`config.mk`:
```
export PLATFORM = asap7
export DESIGN_NAME = calc_button_decoder
export DESIGN_NICKNAME = d
export VERILOG_FILES = /design/src/rtl/calc_button_decoder.sv
export SDC_FILE = /design/constraint.sdc
export NUM_CORES = 1
export LEC_CHECK = 0
export CAP_MARGIN = 10
export CORE_MARGIN = 1
export CORE_UTILIZATION = 60
export CORNER = WC
export CTS_CLUSTER_SIZE = 20
export DETAILED_ROUTE_END_ITERATION = 7
export DONT_BUFFER_PORTS = 1
export MAX_ROUTING_LAYER = M5
export PLACE_DENSITY = 0.75
export SLEW_MARGIN = 20
export SYNTH_ARGS = -nofsm -noshare
export SYNTH_HDL_FRONTEND = slang
export SYNTH_SLANG_ARGS = --single-unit
```
`constraint.sdc`:
```
# times in ps, capacitances in fF
create_clock -name clk_i -period 2560 [get_ports clk_i]
set_input_delay 512 -clock clk_i [delete_from_list [all_inputs] [get_ports clk_i]]
set_output_delay 512 -clock clk_i [all_outputs]
set_load 1 [all_outputs]
```
`src/rtl/calc_button_decoder.sv`:
```
// calc_button_decoder: synchronizes, one-hot encodes and debounces the raw keypad
// into single-cycle button events for the calculator core.
`default_nettype none

package calc_pkg;
  localparam int NumButtons = 23;

  // Declared MSB first so that bit i of the vector maps to enum value i+1.
  typedef struct packed {
    logic mem_clear;
    logic mem_recall;
    logic mem_sub;
    logic mem_add;
    logic sign;
    logic all_clear;
    logic clear;
    logic equals;
    logic op_div;
    logic op_mul;
    logic op_sub;
    logic op_add;
    logic dot;
    logic num_9;
    logic num_8;
    logic num_7;
    logic num_6;
    logic num_5;
    logic num_4;
    logic num_3;
    logic num_2;
    logic num_1;
    logic num_0;
  } buttons_t;

  typedef enum logic [4:0] {
    B_NONE       = 5'd0,
    B_NUM_0      = 5'd1,
    B_NUM_1      = 5'd2,
    B_NUM_2      = 5'd3,
    B_NUM_3      = 5'd4,
    B_NUM_4      = 5'd5,
    B_NUM_5      = 5'd6,
    B_NUM_6      = 5'd7,
    B_NUM_7      = 5'd8,
    B_NUM_8      = 5'd9,
    B_NUM_9      = 5'd10,
    B_DOT        = 5'd11,
    B_OP_ADD     = 5'd12,
    B_OP_SUB     = 5'd13,
    B_OP_MUL     = 5'd14,
    B_OP_DIV     = 5'd15,
    B_EQUALS     = 5'd16,
    B_CLEAR      = 5'd17,
    B_ALL_CLEAR  = 5'd18,
    B_SIGN       = 5'd19,
    B_MEM_ADD    = 5'd20,
    B_MEM_SUB    = 5'd21,
    B_MEM_RECALL = 5'd22,
    B_MEM_CLEAR  = 5'd23,
    B_UNKNOWN    = 5'd31
  } active_button_t;
endpackage

module calc_button_decoder
  import calc_pkg::*;
#(
  parameter int DebounceCycles = 20000,
  parameter int SyncStages     = 2
) (
  input  logic           clk_i,
  input  logic           rst_ni,
  input  buttons_t       buttons_i,
  output active_button_t button_o,
  output logic           button_valid_o,
  output logic           held_o
);

  localparam int CntW = $clog2(DebounceCycles + 1);
  localparam logic [CntW-1:0] CntLast = CntW'(DebounceCycles - 1);
  localparam logic [CntW-1:0] CntMax  = CntW'(DebounceCycles);

  typedef enum logic [1:0] {
    S_IDLE        = 2'd0,
    S_DEB_PRESS   = 2'd1,
    S_HELD        = 2'd2,
    S_DEB_RELEASE = 2'd3
  } state_t;

  logic [SyncStages-1:0][NumButtons-1:0] sync_q;
  logic [NumButtons-1:0] sync_out;
  logic [4:0]            hits;
  active_button_t        encoded;

  state_t               state_q, state_d;
  logic [CntW-1:0]      cnt_q, cnt_d, cnt_inc;
  active_button_t       cand_q, cand_d, button_d;
  logic                 valid_d;

  always_ff @(posedge clk_i or negedge rst_ni) begin
    if (!rst_ni) begin
      sync_q <= '0;
    end else begin
      sync_q <= {sync_q[SyncStages-2:0], buttons_i};
    end
  end

  assign sync_out = sync_q[SyncStages-1];

  always_comb begin
    encoded = B_NONE;
    hits    = 5'd0;
    for (int i = 0; i < NumButtons; i++) begin
      if (sync_out[i]) begin
        hits    = hits + 5'd1;
        encoded = active_button_t'(5'(i + 1));
      end
    end
    if (hits > 5'd1) encoded = B_UNKNOWN;
  end

  assign cnt_inc = (cnt_q == CntMax) ? cnt_q : cnt_q + 1'b1;

  always_comb begin
    state_d  = state_q;
    cnt_d    = cnt_q;
    cand_d   = cand_q;
    button_d = button_o;
    valid_d  = 1'b0;
    case (state_q)
      S_IDLE: begin
        if (encoded != B_NONE) begin
          cand_d  = encoded;
          cnt_d   = '0;
          state_d = S_DEB_PRESS;
        end
      end
      S_DEB_PRESS: begin
        if (encoded == B_NONE) begin
          state_d = S_IDLE;
        end else if (encoded != cand_q) begin
          cand_d = encoded;
          cnt_d  = '0;
        end else if (cnt_q == CntLast) begin
          state_d = S_HELD;
          // A chord still occupies the keypad but never reaches the core.
          if (cand_q != B_UNKNOWN) begin
            button_d = cand_q;
            valid_d  = 1'b1;
          end
        end else begin
          cnt_d = cnt_inc;
        end
      end
      S_HELD: begin
        if (encoded == B_NONE) begin
          cnt_d   = '0;
          state_d = S_DEB_RELEASE;
        end
      end
      S_DEB_RELEASE: begin
        if (encoded != B_NONE) begin
          state_d = S_HELD;
        end else if (cnt_q == CntLast) begin
          state_d = S_IDLE;
        end else begin
          cnt_d = cnt_inc;
        end
      end
      default: state_d = S_IDLE;
    endcase
  end

  always_ff @(posedge clk_i or negedge rst_ni) begin
    if (!rst_ni) begin
      state_q        <= S_IDLE;
      cnt_q          <= '0;
      cand_q         <= B_NONE;
      button_o       <= B_NONE;
      button_valid_o <= 1'b0;
      held_o         <= 1'b0;
    end else begin
      state_q        <= state_d;
      cnt_q          <= cnt_d;
      cand_q         <= cand_d;
      button_o       <= button_d;
      button_valid_o <= valid_d;
      held_o         <= (state_d == S_HELD) || (state_d == S_DEB_RELEASE);
    end
  end

endmodule

`default_nettype wire

```
# After elaboration in Yosys (flattened, before gate mapping)
# Cells that the tools add are included.
dict set report classes {
  n_addsub 23
  n_lt_le_gt_ge 1
  eq_ne 14
  muxes 71
  bitwise_logic 2
  reduce_logical 8
}
# operator n
set ops {}
lappend ops {{two-way mux 5 bit} 48}
lappend ops {{adder 5 x 1 -> 5 bit, second input constant} 22}
lappend ops {{two-way mux 15 bit} 7}
lappend ops {{case mux 15 bit (4 select lines)} 1}
lappend ops {{== test 15 bit, second input constant} 2}
lappend ops {{adder 15 x 1 -> 15 bit, second input constant} 1}
lappend ops {{two-way mux 2 bit} 7}
lappend ops {{inequality test 2 bit, second input constant} 5}
lappend ops {{case mux 5 bit (2 select lines)} 1}
lappend ops {{== test 2 bit, second input constant} 4}
lappend ops {{case mux 2 bit (4 select lines)} 1}
lappend ops {{AND reduction 4 bit} 2}
lappend ops {{two-way mux 1 bit} 6}
lappend ops {{> comparator 5 x 1 -> 1 bit, second input constant} 1}
lappend ops {{zero test 5 bit} 1}
lappend ops {{inequality test 5 bit} 1}
lappend ops {{inequality test 5 bit, second input constant} 1}
lappend ops {{AND reduction 5 bit} 1}
lappend ops {{nonzero test 5 bit} 1}
lappend ops {{== test 2 x 1 -> 1 bit, second input constant} 1}
lappend ops {{zero test 2 bit} 1}
lappend ops {{inverter 1 bit} 2}
lappend ops {{nonzero test 2 bit} 1}
lappend ops {{logical OR 1 bit} 1}
dict set report totals {
  reg_bits 75
  input_bits 25
  out_inout_bits 7
  word_cells 127
}

# Logic depth before layout (Yosys ltp)
# Gate-level depths: netlist (run 1).
dict set report logic_depth {
  ltp_word 53
  depth_mapped 35
  depth_no_buf 34
}

# Worst setup path after synthesis (run 1)
# OpenSTA, ideal clock, no wires.
dict set report synth_path {
  kind {flip-flop to flip-flop}
  start {reg sync_q, in the netlist sync_out[0]}
  end {reg cnt_q[5]}
  setup_ps 35.1
  t_arrival_ps 1999.3
  required_ps 2524.9
  setup_slack_ps 525.7
  path_stages_with_launch 35
  n_path_buf 1
  synth_period_minus_slack_ps 2034.3
  path_cell_list {DFFASRHQNx1 XNOR2x2 XNOR2x2 FAx1 FAx1 INVx1 FAx1 INVx1 FAx1 INVx1 FAx1 INVx1 OR2x2 OR3x1 INVx1 AO21x1 AO33x2 XNOR2x1 OR2x4 OR3x1 FAx1 FAx1 INVx1 FAx1 AND4x2 INVx1 OR5x1 OR4x2 AND2x2 AND2x2 AOI22x1 AND4x1 AO21x2 BUFx2 AND3x2}
}
dict set report synth_via {
  elab_chain_cells 51
  elab_cells_between_ends 80
  classes_between {22 x add/sub; 1 x order compare; 5 x eq/ne; 49 x mux; 3 x reduce/logical}
}
# element line_no
set synth_lines {}
lappend synth_lines {{start: declaration} 89} ;# logic [SyncStages-1:0][NumButtons-1:0] sync_q;
lappend synth_lines {{start signal: assignment} 103} ;# sync_q <= {sync_q[SyncStages-2:0], buttons_i};
lappend synth_lines {{two-way mux 1 bit (*)} 113} ;# if (sync_out[i]) begin
lappend synth_lines {{adder 5 x 1 -> 5 bit} 114} ;# hits = hits + 5'd1;
lappend synth_lines {{two-way mux 5 bit} 113}
lappend synth_lines {{adder 5 x 1 -> 5 bit} 114}
lappend synth_lines {{two-way mux 5 bit} 113}
lappend synth_lines {{adder 5 x 1 -> 5 bit} 114}
lappend synth_lines {{two-way mux 5 bit} 113}
lappend synth_lines {{adder 5 x 1 -> 5 bit} 114}
lappend synth_lines {{(+35 left out)} n/a}
lappend synth_lines {{adder 5 x 1 -> 5 bit} 114}
lappend synth_lines {{two-way mux 5 bit} 113}
lappend synth_lines {{> comparator 5 x 1 -> 1 bit} 118} ;# if (hits > 5'd1) encoded = B_UNKNOWN;
lappend synth_lines {{two-way mux 5 bit (*)} 118}
lappend synth_lines {{inequality test 5 bit} 140} ;# end else if (encoded != cand_q) begin
lappend synth_lines {{two-way mux 15 bit} 140}
lappend synth_lines {{two-way mux 15 bit} 138} ;# if (encoded == B_NONE) begin
lappend synth_lines {{case mux 15 bit (4 select lines)} 129} ;# case (state_q)
lappend synth_lines {{end signal: assignment} 183} ;# cnt_q <= cnt_d;
lappend synth_lines {{end: declaration} 95} ;# logic [CntW-1:0] cnt_q, cnt_d, cnt_inc;
# Every way passes the cells marked *; elsewhere a longest branch is shown, timed or not. The select of a mux whose other input is x is not followed.
# A chain may end at the register's enable or synchronous reset.

# Worst setup path in the final report (run 1)
dict set report layout_path {
  start {reg sync_q, in the netlist sync_out[0]}
  end {reg button_o[0]}
}
dict set report layout_via {
  elab_chain_cells 50
  elab_cells_between_ends 74
  classes_between {22 x add/sub; 1 x order compare; 1 x eq/ne; 46 x mux; 2 x bitwise; 2 x reduce/logical}
}
# element line_no
set layout_lines {}
lappend layout_lines {{two-way mux 1 bit (*)} 113}
lappend layout_lines {{adder 5 x 1 -> 5 bit} 114}
lappend layout_lines {{two-way mux 5 bit} 113}
lappend layout_lines {{adder 5 x 1 -> 5 bit} 114}
lappend layout_lines {{two-way mux 5 bit} 113}
lappend layout_lines {{adder 5 x 1 -> 5 bit} 114}
lappend layout_lines {{two-way mux 5 bit} 113}
lappend layout_lines {{adder 5 x 1 -> 5 bit} 114}
lappend layout_lines {{(+34 left out)} n/a}
lappend layout_lines {{two-way mux 5 bit} 113}
lappend layout_lines {{adder 5 x 1 -> 5 bit} 114}
lappend layout_lines {{two-way mux 5 bit} 113}
lappend layout_lines {{> comparator 5 x 1 -> 1 bit} 118}
lappend layout_lines {{two-way mux 5 bit (*)} 118}
lappend layout_lines {{inequality test 5 bit / zero test 5 bit (equally long branches)} {140, 138}}
lappend layout_lines {{inverter 1 bit (no line)} n/a}
lappend layout_lines {{AND reduction 5 bit (no line) (*)} n/a}
lappend layout_lines {{end signal: assignment} 185} ;# button_o <= button_d;
lappend layout_lines {{end: declaration} 73} ;# output active_button_t button_o,
# Every way passes the cells marked *; elsewhere a longest branch is shown, timed or not.

==> metrics.md, run 1 <==
| Metric | Value |
|---|---|
| Status | finished clean |
| CP arrival | 2275 ps |
| Pin count of the biggest net entering global routing | 75 |
| Die height | around 12 µm |
| Post-cts sizing count | 0 |
| Full die area | between 150 and 200 µm² |
| Number of nets still failing antenna checks after routing | 0 |
| Min Hold Slack | roughly 52 ps |
| CP endpoint kind | flip-flop |
| CP required | roughly 2600 ps |
| CTS max path bufs | 2 |
| First-pass GRT wire length | roughly 1700 µm |
| Fill cells | approximately 530 |
| CTS hold repair buffers | 0 |
| M2 WL | 381 µm |
| Post-Synthesis Mean Instance Area | 0.147 µm² |
| M2 Usage GRT | 0.199 |
| Vias/cell | between 6 and 7 |
| Synth-to-Final Area Change | 9.52% |
| M4 usage | 0.0269 |
| CP Launch Type | flip-flop |
| Cell area after synthesis | around 64 µm² |
| Unrepaired setup endpoints after global routing | false |
| Clk root buf | BUFx2 |
| Clk pin slew, worst setup/hold paths | between 60 and 70 ps |
| Top-Level Pins | 32 |
| DRC | 0 |
| Cts bufs inserted | 9 |
| Slew Limit Headroom | 0.468 |
| H-tree levels | 3 |
| Initial DRT Pass Iterations | 4 |
| Via count | between 3000 and 4000 |
| Share of cells above drive strength 1 | 0.231 |
| Place WS | roughly 370 ps |
| Ratio of final minimum period to clock period | 0.859 |
| Slowest cell on crit path | FAx1 |
| Mapped Cells | between 400 and 500 |
| Final Hold Viols | 0 |
| Worst hold path class | flip-flop to flip-flop |
| Slew Limit Fails | 0 |
| Drt total wl | approximately 950 µm |
| Crit path max fanout | 8 |
| Post-DP HPWL | about 740 µm |
| Post-CTS setup buffers | 0 |
| Wire length on M3 | between 400 and 500 µm |
| Slowest cell delay on critical path | ~140 ps |
| Worst-Skew Late Latency | between 100 and 150 ps |
| # setup viols final | 0 |
| #FFs+latches synth | between 70 and 80 |
| WL M4 | between 80 and 90 µm |
| Initial Util | 0.621 |
| Ant. Diodes | 0 |
| Iter 0 DRT Violations | about 110 |
| Setup TNS | 0 ps |
| GP Congestion | roughly 0.65 |
| Total gr overflow | 0 |
| M3 Track Usage GR | 0.161 |
| Post-synth cell types | 43 |
| TritonCTS clock tree | built |
| GR Util All Layers | 0.109 |
| Die Wd | between 10 and 15 µm |
| Nets | between 500 and 600 |
| Routed length per placed instance | 1.62 µm |
| Core area | approximately 100 µm² |
| Final core utilization | 0.681 |
| Vias in the first global route | ~3700 |
| Max_cap viols | 0 |
| Most crowded layer after global routing | M2 |
| Measured slew at the worst slew-check pin | 170 ps |
| Clock Sinks | 74 |
| YS warnings | 1 |
| Worst Path Buf+Inv | 7 |
| Most common cell on crit path | FAx1 |
| FP Rows | 37 |
| Worst Path Class, Setup | flip-flop to flip-flop |
| Final critical-path required period | about 2200 ps |
| FMAX | roughly 450 MHz |
| Fin worst setup slack | approximately 360 ps |
| Family with the most delay on the worst path | adder cells |
| Port bufs | 0 |
| Register area share after synthesis | 0.440 |
| Clock Skew | approximately 12 ps |
## cell usage in the layout (no fill, tap or decap), types with 4 or more instances in the layout
cell	n
OA211x2	9
DFFASRHQNx1	74
AND5x1	4
OR4x1	11
OAI21x1	14
OR5x1	4
OR3x1	15
BUFx2	9
AND4x2	5
OR4x2	5
XNOR2x2	16
AOI21x1	5
FAx1	13
AND4x1	9
XOR2x2	11
TIEHIx1	74
AO21x1	21
NOR2x1	12
AND3x1	23
INVx1	76
OA21x2	10
MAJx2	10
OR2x2	6
INVx5	4
AND2x2	18
AOI22x1	5
XNOR2x1	6
NAND2x1	19
## sequential cells by signal, indices dropped and copies added, names as in the netlist
name	flops
held_o	1
button_o	5
sync_out	23
button_valid_o	1
state_q	1
cand_q	5
cnt_q	15
sync_q	23
## cells by family after synthesis
group                      count (synthesis)  share of synthesized area
AOI/OAI and AO/OA                         70                      0.120
xor gates and xnor gates                  35                     0.0900
adders and majority gates                 23                     0.0623
buffers and inverters                     89                     0.0707
DFF                                       74                      0.440
other                                      1                   0.000687
and+or+nand+nor                          142                      0.216
## Yosys cell counts, drive strengths merged
cell | instances | area [µm²]
INV | 77 | 3.38
DFFASRHQN | 74 | 28.1
AND3 | 25 | 2.22
AO21 | 23 | 2.04
XNOR2 | 22 | 3.62
NAND2 | 20 | 1.81
AND2 | 19 | 1.72
OR4 | 16 | 1.71
OR3 | 15 | 1.31
AND4 | 14 | 1.50
OAI21 | 14 | 1.63
FA | 13 | 2.65
NOR2 | 13 | 1.20
XOR2 | 13 | 2.11
BUF | 12 | 1.12
MAJ | 10 | 1.31
OA21 | 10 | 1.02
OA211 | 9 | 1.05
OR2 | 8 | 0.758
AOI21 | 5 | 0.583
AOI22 | 5 | 0.729
OR5 | 5 | 0.598
AND5 | 4 | 0.467
AO22 | 2 | 0.262
NAND3 | 2 | 0.321
AO33 | 1 | 0.146
AOI211 | 1 | 0.175
NOR3 | 1 | 0.160
TIEHI | 1 | 0.0437
## per-layer routing
metal | part of all wire | up-vias
M1 | - | 1475
M2 | 0.40 | 2205
M3 | 0.49 | 198
M4 | 0.089 | 27
M5 | 0.021 | 0
M6 | 0 | 0
M7 | 0 | -
## through the flow
step / instance area [µm²] / cells
2_1_floorplan: 66.9 / 507
3_3_place_gp: 67.9 / 569
3_5_place_dp: 67.9 / 569
4_1_cts: 69.8 / 585
5_1_grt: 69.8 / 585
6_report: 69.8 / 585
## area by class of cell
cell class,instances,area (µm²),share of cell area
tap,74,2.16,0.0309
sequential,74,28.1,0.402
tie,74,3.24,0.0464
inverter,77,3.38,0.0485
clock buffer,9,0.656,0.00940
clock inverter,7,1.18,0.0169
multi-input combinational,270,31.1,0.446
## worst paths after layout
kind	startpoint	end	depth (start not counted)	slack, ps
max reg2reg	sync_out[0]	button_o[0]	33	361
max in group asynchronous	rst_ni	cnt_q[1]	0	2160
min	sync_q[7]	sync_out[7]	1	52
min reg2reg	sync_q[7]	sync_out[7]	1	52
max	sync_out[0]	button_o[0]	33	361
min in group asynchronous	rst_ni	sync_out[13]	0	362
Power of run 1 is left out: the tool's default activity adds up to more than one toggle a clock period on the data nets, which glitch-free logic cannot reach.
==> run 2: changes to the inputs <==
--- a/config.mk
+++ b/config.mk
@@ -6,14 +6,13 @@
 export NUM_CORES = 1
 export LEC_CHECK = 0
 export CAP_MARGIN = 10
-export CORE_MARGIN = 1
 export CORE_UTILIZATION = 60
 export CORNER = WC
 export CTS_CLUSTER_SIZE = 20
 export DETAILED_ROUTE_END_ITERATION = 7
 export DONT_BUFFER_PORTS = 1
 export MAX_ROUTING_LAYER = M5
-export PLACE_DENSITY = 0.75
+export PLACE_DENSITY_LB_ADDON = 0.2
 export SLEW_MARGIN = 20
 export SYNTH_ARGS = -nofsm -noshare
 export SYNTH_HDL_FRONTEND = slang
==> run 2 against run 1 <==
Sequential share of layout area is 0.092 points lower. Critical path depth stayed put. Fmax is 1.0% higher. Setup slack better by 22 ps. Highest routed layer unchanged.
==> metrics.md, run 2 (synthesis gave the netlist of run 1 again) <==
| Metric | Value |
|---|---|
| Slowest cell on crit path | FAx1 (unchanged) |
| Slew Limit Fails | 0 (unchanged) |
| Vias/cell | 6.55 (was 6.68) |
| Iter 0 DRT Violations | 121 (was 105) |
| WL M4 | 83 µm (was 84 µm) |
| Share of cells above drive strength 1 | 0.231 (unchanged) |
| Final core utilization | 0.682 (was 0.681) |
| Most common cell on crit path | FAx1 (unchanged) |
| Drt total wl | 906 µm (was 945 µm) |
| Wire length on M3 | 441 µm (was 459 µm) |
| Top-Level Pins | 32 (unchanged) |
| Synth-to-Final Area Change | 9.77% (was 9.52%) |
| First-pass GRT wire length | 1560 µm (was 1660 µm) |
| CP endpoint kind | flip-flop (unchanged) |
| Min Hold Slack | 55.3 ps (was 52.4 ps) |
| CP arrival | 2254 ps (was 2275 ps) |
| Pin count of the biggest net entering global routing | 75 (unchanged) |
| Full die area | 151 µm² (unchanged) |
| Post-Layout Cell Count | 585 (unchanged) |
| Clock Sinks | 74 (unchanged) |
| CTS hold repair buffers | 0 (unchanged) |
| M2 WL | 363 µm (was 381 µm) |
| FP Rows | 37 (unchanged) |
| Cells after DPL | 569 (unchanged) |
| Initial DRT Pass Iterations | 4 (unchanged) |
| GR Util All Layers | 0.102 (was 0.109) |
| Number of nets still failing antenna checks after routing | 0 (unchanged) |
| Measured slew at the worst slew-check pin | 176 ps (was 170 ps) |
| Worst hold path class | flip-flop to flip-flop (unchanged) |
| Setup TNS | 0 ps (unchanged) |
| Routed length per placed instance | 1.55 µm (was 1.62 µm) |
| Ant. Diodes | 0 (unchanged) |
| Crit path max fanout | 8 (unchanged) |
| Post-DP HPWL | 706 µm (was 742 µm) |
| Vias in the first global route | 3570 (was 3728) |
| Max_cap viols | 0 (unchanged) |
| Fill cells | 498 (was 529) |
| Initial Util | 0.621 (unchanged) |
| Total gr overflow | 0 (unchanged) |
| Unrepaired setup endpoints after global routing | false (unchanged) |
| Ratio of final minimum period to clock period | 0.851 (was 0.859) |
| Post-CTS setup buffers | 0 (unchanged) |
| Core area | 102 µm² (unchanged) |
| Worst-Skew Late Latency | 102 ps (was 104 ps) |
| Cts bufs inserted | 9 (unchanged) |
| Post-cts sizing count | 0 (unchanged) |
| Slew Limit Headroom | 0.449 (was 0.468) |
| CTS max path bufs | 2 (unchanged) |
| Commonest non-fill, non-tap cell in the layout | INVx1 (unchanged) |
| Status | finished clean (unchanged) |
| Die Wd | 12.3 µm (unchanged) |
| Via count | 3834 (was 3905) |
| Worst Path Class, Setup | flip-flop to flip-flop (unchanged) |
| TritonCTS clock tree | built (unchanged) |
| Clk root buf | BUFx2 (unchanged) |
| CP required | 2636 ps (about the same) |
| FMAX | 459 MHz (was 455 MHz) |
| H-tree levels | 3 (unchanged) |
| Final Hold Viols | 0 (unchanged) |
| # setup viols final | 0 (unchanged) |
| Slowest cell delay on critical path | 144 ps (was 143 ps) |
| Clk pin slew, worst setup/hold paths | 65 ps (was 68 ps) |
| Most frequent cells in the layout | INVx1 (76), DFFASRHQNx1 (74), TIEHIx1 (74) (unchanged) |
| CP Launch Type | flip-flop (unchanged) |
| Port bufs | 0 (unchanged) |
| Clock Skew | 11.4 ps (was 11.8 ps) |
| DRC | 0 (unchanged) |
| GP Congestion | 0.632 (was 0.650) |
| Nets | 544 (unchanged) |
| Die height | 12.3 µm (unchanged) |
| Final critical-path required period | 2177 ps (was 2199 ps) |
-- run 2: routing by layer --
layer,global-route usage,share of wire,up-vias
M1,-,-,1476
M4,0.0250,0.092,29
M3,0.148,0.49,217
M6,-,0,0
M7,-,0,-
M2,0.193,0.40,2112
M5,0.0206,0.019,0
-- run 2: stage by stage --
step	setup slack [ps]	area [µm²]
6_report	383	69.9
3_5_place_dp	391	67.9
5_1_grt	301	69.9
3_3_place_gp	431	67.9
2_1_floorplan	526	66.9
4_1_cts	378	69.9
-- run 2: critical path, delay by kind of cell, from the launching register on --
family,cells,cell delay [ps]
and+or+nand+nor,10,578
DFF,1,121
xor gates and xnor gates,3,154
buffers and inverters,7,256
AOI/OAI and AO/OA,5,230
adders and majority gates,8,809
-- run 2: path summary, 6_finish.rpt --
path	from	endpoint	slack, ps	cells after the start
setup / recovery	sync_out[0]	button_o[0]	383	33
hold reg to reg	sync_q[10]	sync_out[10]	55	1
max in group asynchronous	rst_ni	cand_q[2]	2161	0
hold / removal	sync_q[10]	sync_out[10]	55	1
min in group asynchronous	rst_ni	sync_out[14]	366	0
setup reg to reg	sync_out[0]	button_o[0]	383	33
-- run 2: layout make-up --
class | count | area (µm²) | share of cell area
clock inverter | 7 | 1.34 | 0.0192
inverter | 77 | 3.38 | 0.0484
tie | 74 | 3.24 | 0.0463
tap | 74 | 2.16 | 0.0309
sequential | 74 | 28.1 | 0.401
clock buffer | 9 | 0.656 | 0.00938
multi-input combinational | 270 | 31.1 | 0.445
Power of run 2 is left out for the same reason.
==> run 3: changes to the inputs <==
--- a/config.mk
+++ b/config.mk
@@ -5,12 +5,14 @@
 export SDC_FILE = /design/constraint.sdc
 export NUM_CORES = 1
 export LEC_CHECK = 0
+export ABC_AREA = 1
 export CAP_MARGIN = 10
 export CORE_UTILIZATION = 60
 export CORNER = WC
 export CTS_CLUSTER_SIZE = 20
 export DETAILED_ROUTE_END_ITERATION = 7
 export DONT_BUFFER_PORTS = 1
+export GPL_TIMING_DRIVEN = 0
 export MAX_ROUTING_LAYER = M5
 export PLACE_DENSITY_LB_ADDON = 0.2
 export SLEW_MARGIN = 20
==> run 3 against run 2 <==
Sequential cell count unchanged. Design area up 19%. Count of clock-buffer cells in the layout up 2. Register-to-register slack better by 110 ps. Sequential share of layout area down 6.4 points. Clock skew down 5.8 ps.
==> metrics.md, run 3 <==
| Metric | Value |
|---|---|
| Status | finished clean (unchanged) |
| Fill cells | 627 (was 498) |
| # setup viols final | 0 (unchanged) |
| Commonest cells post-synth | INVx1 (113), AOI21x1 (77), DFFASRHQNx1 (74) (was INVx1 (76), DFFASRHQNx1 (74), AND3x1 (23)) |
| Final Hold Viols | 0 (unchanged) |
| Ant. Diodes | 0 (unchanged) |
| Post-synth top area cell | DFFASRHQNx1 (unchanged) |
| First-pass GRT wire length | 1950 µm (was 1560 µm) |
| Worst Path Class, Setup | flip-flop to flip-flop (unchanged) |
| FMAX | 483 MHz (was 459 MHz) |
| #FFs+latches synth | 74 (unchanged) |
| Synth-to-Final Area Change | 9.63% (was 9.77%) |
| Post-Synthesis Mean Instance Area | 0.136 µm² (was 0.147 µm²) |
| Total gr overflow | 0 (unchanged) |
| Nets | 682 (was 544) |
| Most common cell in the netlist | INVx1 (unchanged) |
| Most frequent cells in the layout | INVx1 (113), AOI21x1 (77), DFFASRHQNx1 (74), TIEHIx1 (74), OAI21x1 (63) (was INVx1 (76), DFFASRHQNx1 (74), TIEHIx1 (74)) |
| Top-Level Pins | 32 (unchanged) |
| Slew Limit Fails | 0 (unchanged) |
| Area of the multi-input gates | 40.7 µm² (was 31.1 µm²) |
| FP Rows | 41 (was 37) |
| Core area | 124 µm² (was 102 µm²) |
| Unrepaired setup endpoints after global routing | false (unchanged) |
| Clock Sinks | 74 (unchanged) |
| TritonCTS clock tree | built (unchanged) |
| Clk root buf | BUFx4 (was BUFx2) |
| Measured slew at the worst slew-check pin | 230 ps (was 176 ps) |
| YS warnings | 1 (unchanged) |
| Cts bufs inserted | 9 (unchanged) |
| Fin worst setup slack | 490 ps (was 383 ps) |
| R2R Setup Slk | 490 ps (was 383 ps) |
| Sequential Area | 28.1 µm² (unchanged) |
| Via count | 4561 (was 3834) |
| Most common flop cell mapped by yosys | DFFASRHQNx1 (unchanged) |
| Routed length per placed instance | 1.48 µm (was 1.55 µm) |
| Final critical-path required period | 2070 ps (was 2177 ps) |
| Post-cts sizing count | 0 (unchanged) |
| Clk pin slew, worst setup/hold paths | 35 ps (was 65 ps) |
| GR Util All Layers | 0.107 (was 0.102) |
| Slowest cell delay on critical path | 129 ps (was 144 ps) |
| Initial DRT Pass Iterations | 3 (was 4) |
| Commonest non-fill, non-tap cell in the layout | INVx1 (unchanged) |
| Place WS | 482 ps (was 391 ps) |
| Ratio of final minimum period to clock period | 0.809 (was 0.851) |
| Crit path max fanout | 10 (was 8) |
| CP arrival | 2130 ps (was 2254 ps) |
| GP Congestion | 0.574 (was 0.632) |
| Final instance area | 83.3 µm² (was 69.9 µm²) |
| Post-synth cell types | 40 (was 43) |
| Post-DP HPWL | 914 µm (was 706 µm) |
| CTS max path bufs | 2 (unchanged) |
| Die Wd | 13.3 µm (was 12.3 µm) |
| CTS hold repair buffers | 0 (unchanged) |
| Number of nets still failing antenna checks after routing | 0 (unchanged) |
| Clock Skew | 5.61 ps (was 11.4 ps) |
| Most common cell on crit path | FAx1 (unchanged) |
| Cell area after synthesis | 76.0 µm² (was 63.7 µm²) |
| DRC | 0 (unchanged) |
| Post-CTS setup buffers | 0 (unchanged) |
| CP required | 2620 ps (was 2636 ps) |
| Yosys top cell area share | 0.369 (was 0.440) |
| Register area share after synthesis | 0.369 (was 0.440) |
| Vias in the first global route | 4525 (was 3570) |
| Initial Util | 0.614 (was 0.621) |
| Synth area leaders | DFFASRHQNx1 (37%), AOI21x1 (12%), OAI21x1 (9.7%) (was DFFASRHQNx1 (44%), INVx1 (5.2%), FAx1 (4.2%)) |
| Slowest cell on crit path | DFFASRHQNx1 (was FAx1) |
| Mapped Cells | 560 (was 434) |
| Max_cap viols | 0 (unchanged) |
| Setup TNS | 0 ps (unchanged) |
| CP endpoint kind | flip-flop (unchanged) |
| Vias/cell | 6.24 (was 6.55) |
| Full die area | 176 µm² (was 151 µm²) |
| Iter 0 DRT Violations | 75 (was 121) |
| Slew Limit Headroom | 0.282 (was 0.449) |
| Die height | 13.3 µm (was 12.3 µm) |
| Placed Area | 81.6 µm² (was 67.9 µm²) |
| CP Launch Type | flip-flop (unchanged) |
| H-tree levels | 3 (unchanged) |
| Worst-Skew Late Latency | 91 ps (was 102 ps) |
| Drt total wl | 1080 µm (was 906 µm) |
| Pin count of the biggest net entering global routing | 75 (unchanged) |
| Async set-reset flop share out of synthesis | 1.00 (unchanged) |
| Port bufs | 0 (unchanged) |
| Share of cells above drive strength 1 | 0.159 (was 0.231) |
| Worst hold path class | flip-flop to flip-flop (unchanged) |
## run 3: layer usage
metal  up-vias  global-route usage  wire length (µm)
M7           -                   -                 0
M6           0                   -                 0
M5           0              0.0256                38
M4          32              0.0166                51
M3         156               0.180               599
M2        2520               0.175               392
M1        1853                   -                 -
## run 3: layout make-up
type,count,share of cell area
plain buffers,8,0.0133
clock buffers,11,0.0156
clock inverters,5,0.00525
inverters,128,0.0725
multi-input cells,349,0.489
flip-flops and latches,74,0.337
well taps,82,0.0287
tie cells,74,0.0389
## run 3: path summary, 6_finish.rpt
path | from | cells after the start | endpoint
min in group asynchronous | rst_ni | 0 | cnt_q[11]
max reg2reg | sync_out[0] | 38 | cnt_q[11]
min reg2reg | sync_q[21] | 1 | sync_out[21]
min | sync_q[21] | 1 | sync_out[21]
max in group asynchronous | rst_ni | 0 | sync_q[15]
max | sync_out[0] | 38 | cnt_q[11]
## run 3: cells by family after synthesis
| family | share of synthesized area |
|---|---|
| buffers and inverters | 0.0940 |
| AOI/OAI and AO/OA | 0.246 |
| and+or+nand+nor | 0.213 |
| DFF | 0.369 |
| adders and majority gates | 0.0367 |
| xor gates and xnor gates | 0.0405 |
| other | 0.000576 |
## run 3: stage by stage
stage                     hold WS, ps  utilization  std cells
after floorplan                  67.2            -        633
after global placement           67.5        0.659        715
after detailed placement         67.8        0.659        715
after CTS                        62.8        0.673        731
after global routing             63.1        0.673        731
final                            62.7        0.673        731
## run 3: critical path, delay by kind of cell, from the launching register on
family / cells / cell delay [ps]
buffers and inverters: 11 / 388
DFF: 1 / 129
adders and majority gates: 9 / 874
and+or+nand+nor: 12 / 435
AOI/OAI and AO/OA: 6 / 204
Power of run 3 is left out for the same reason.
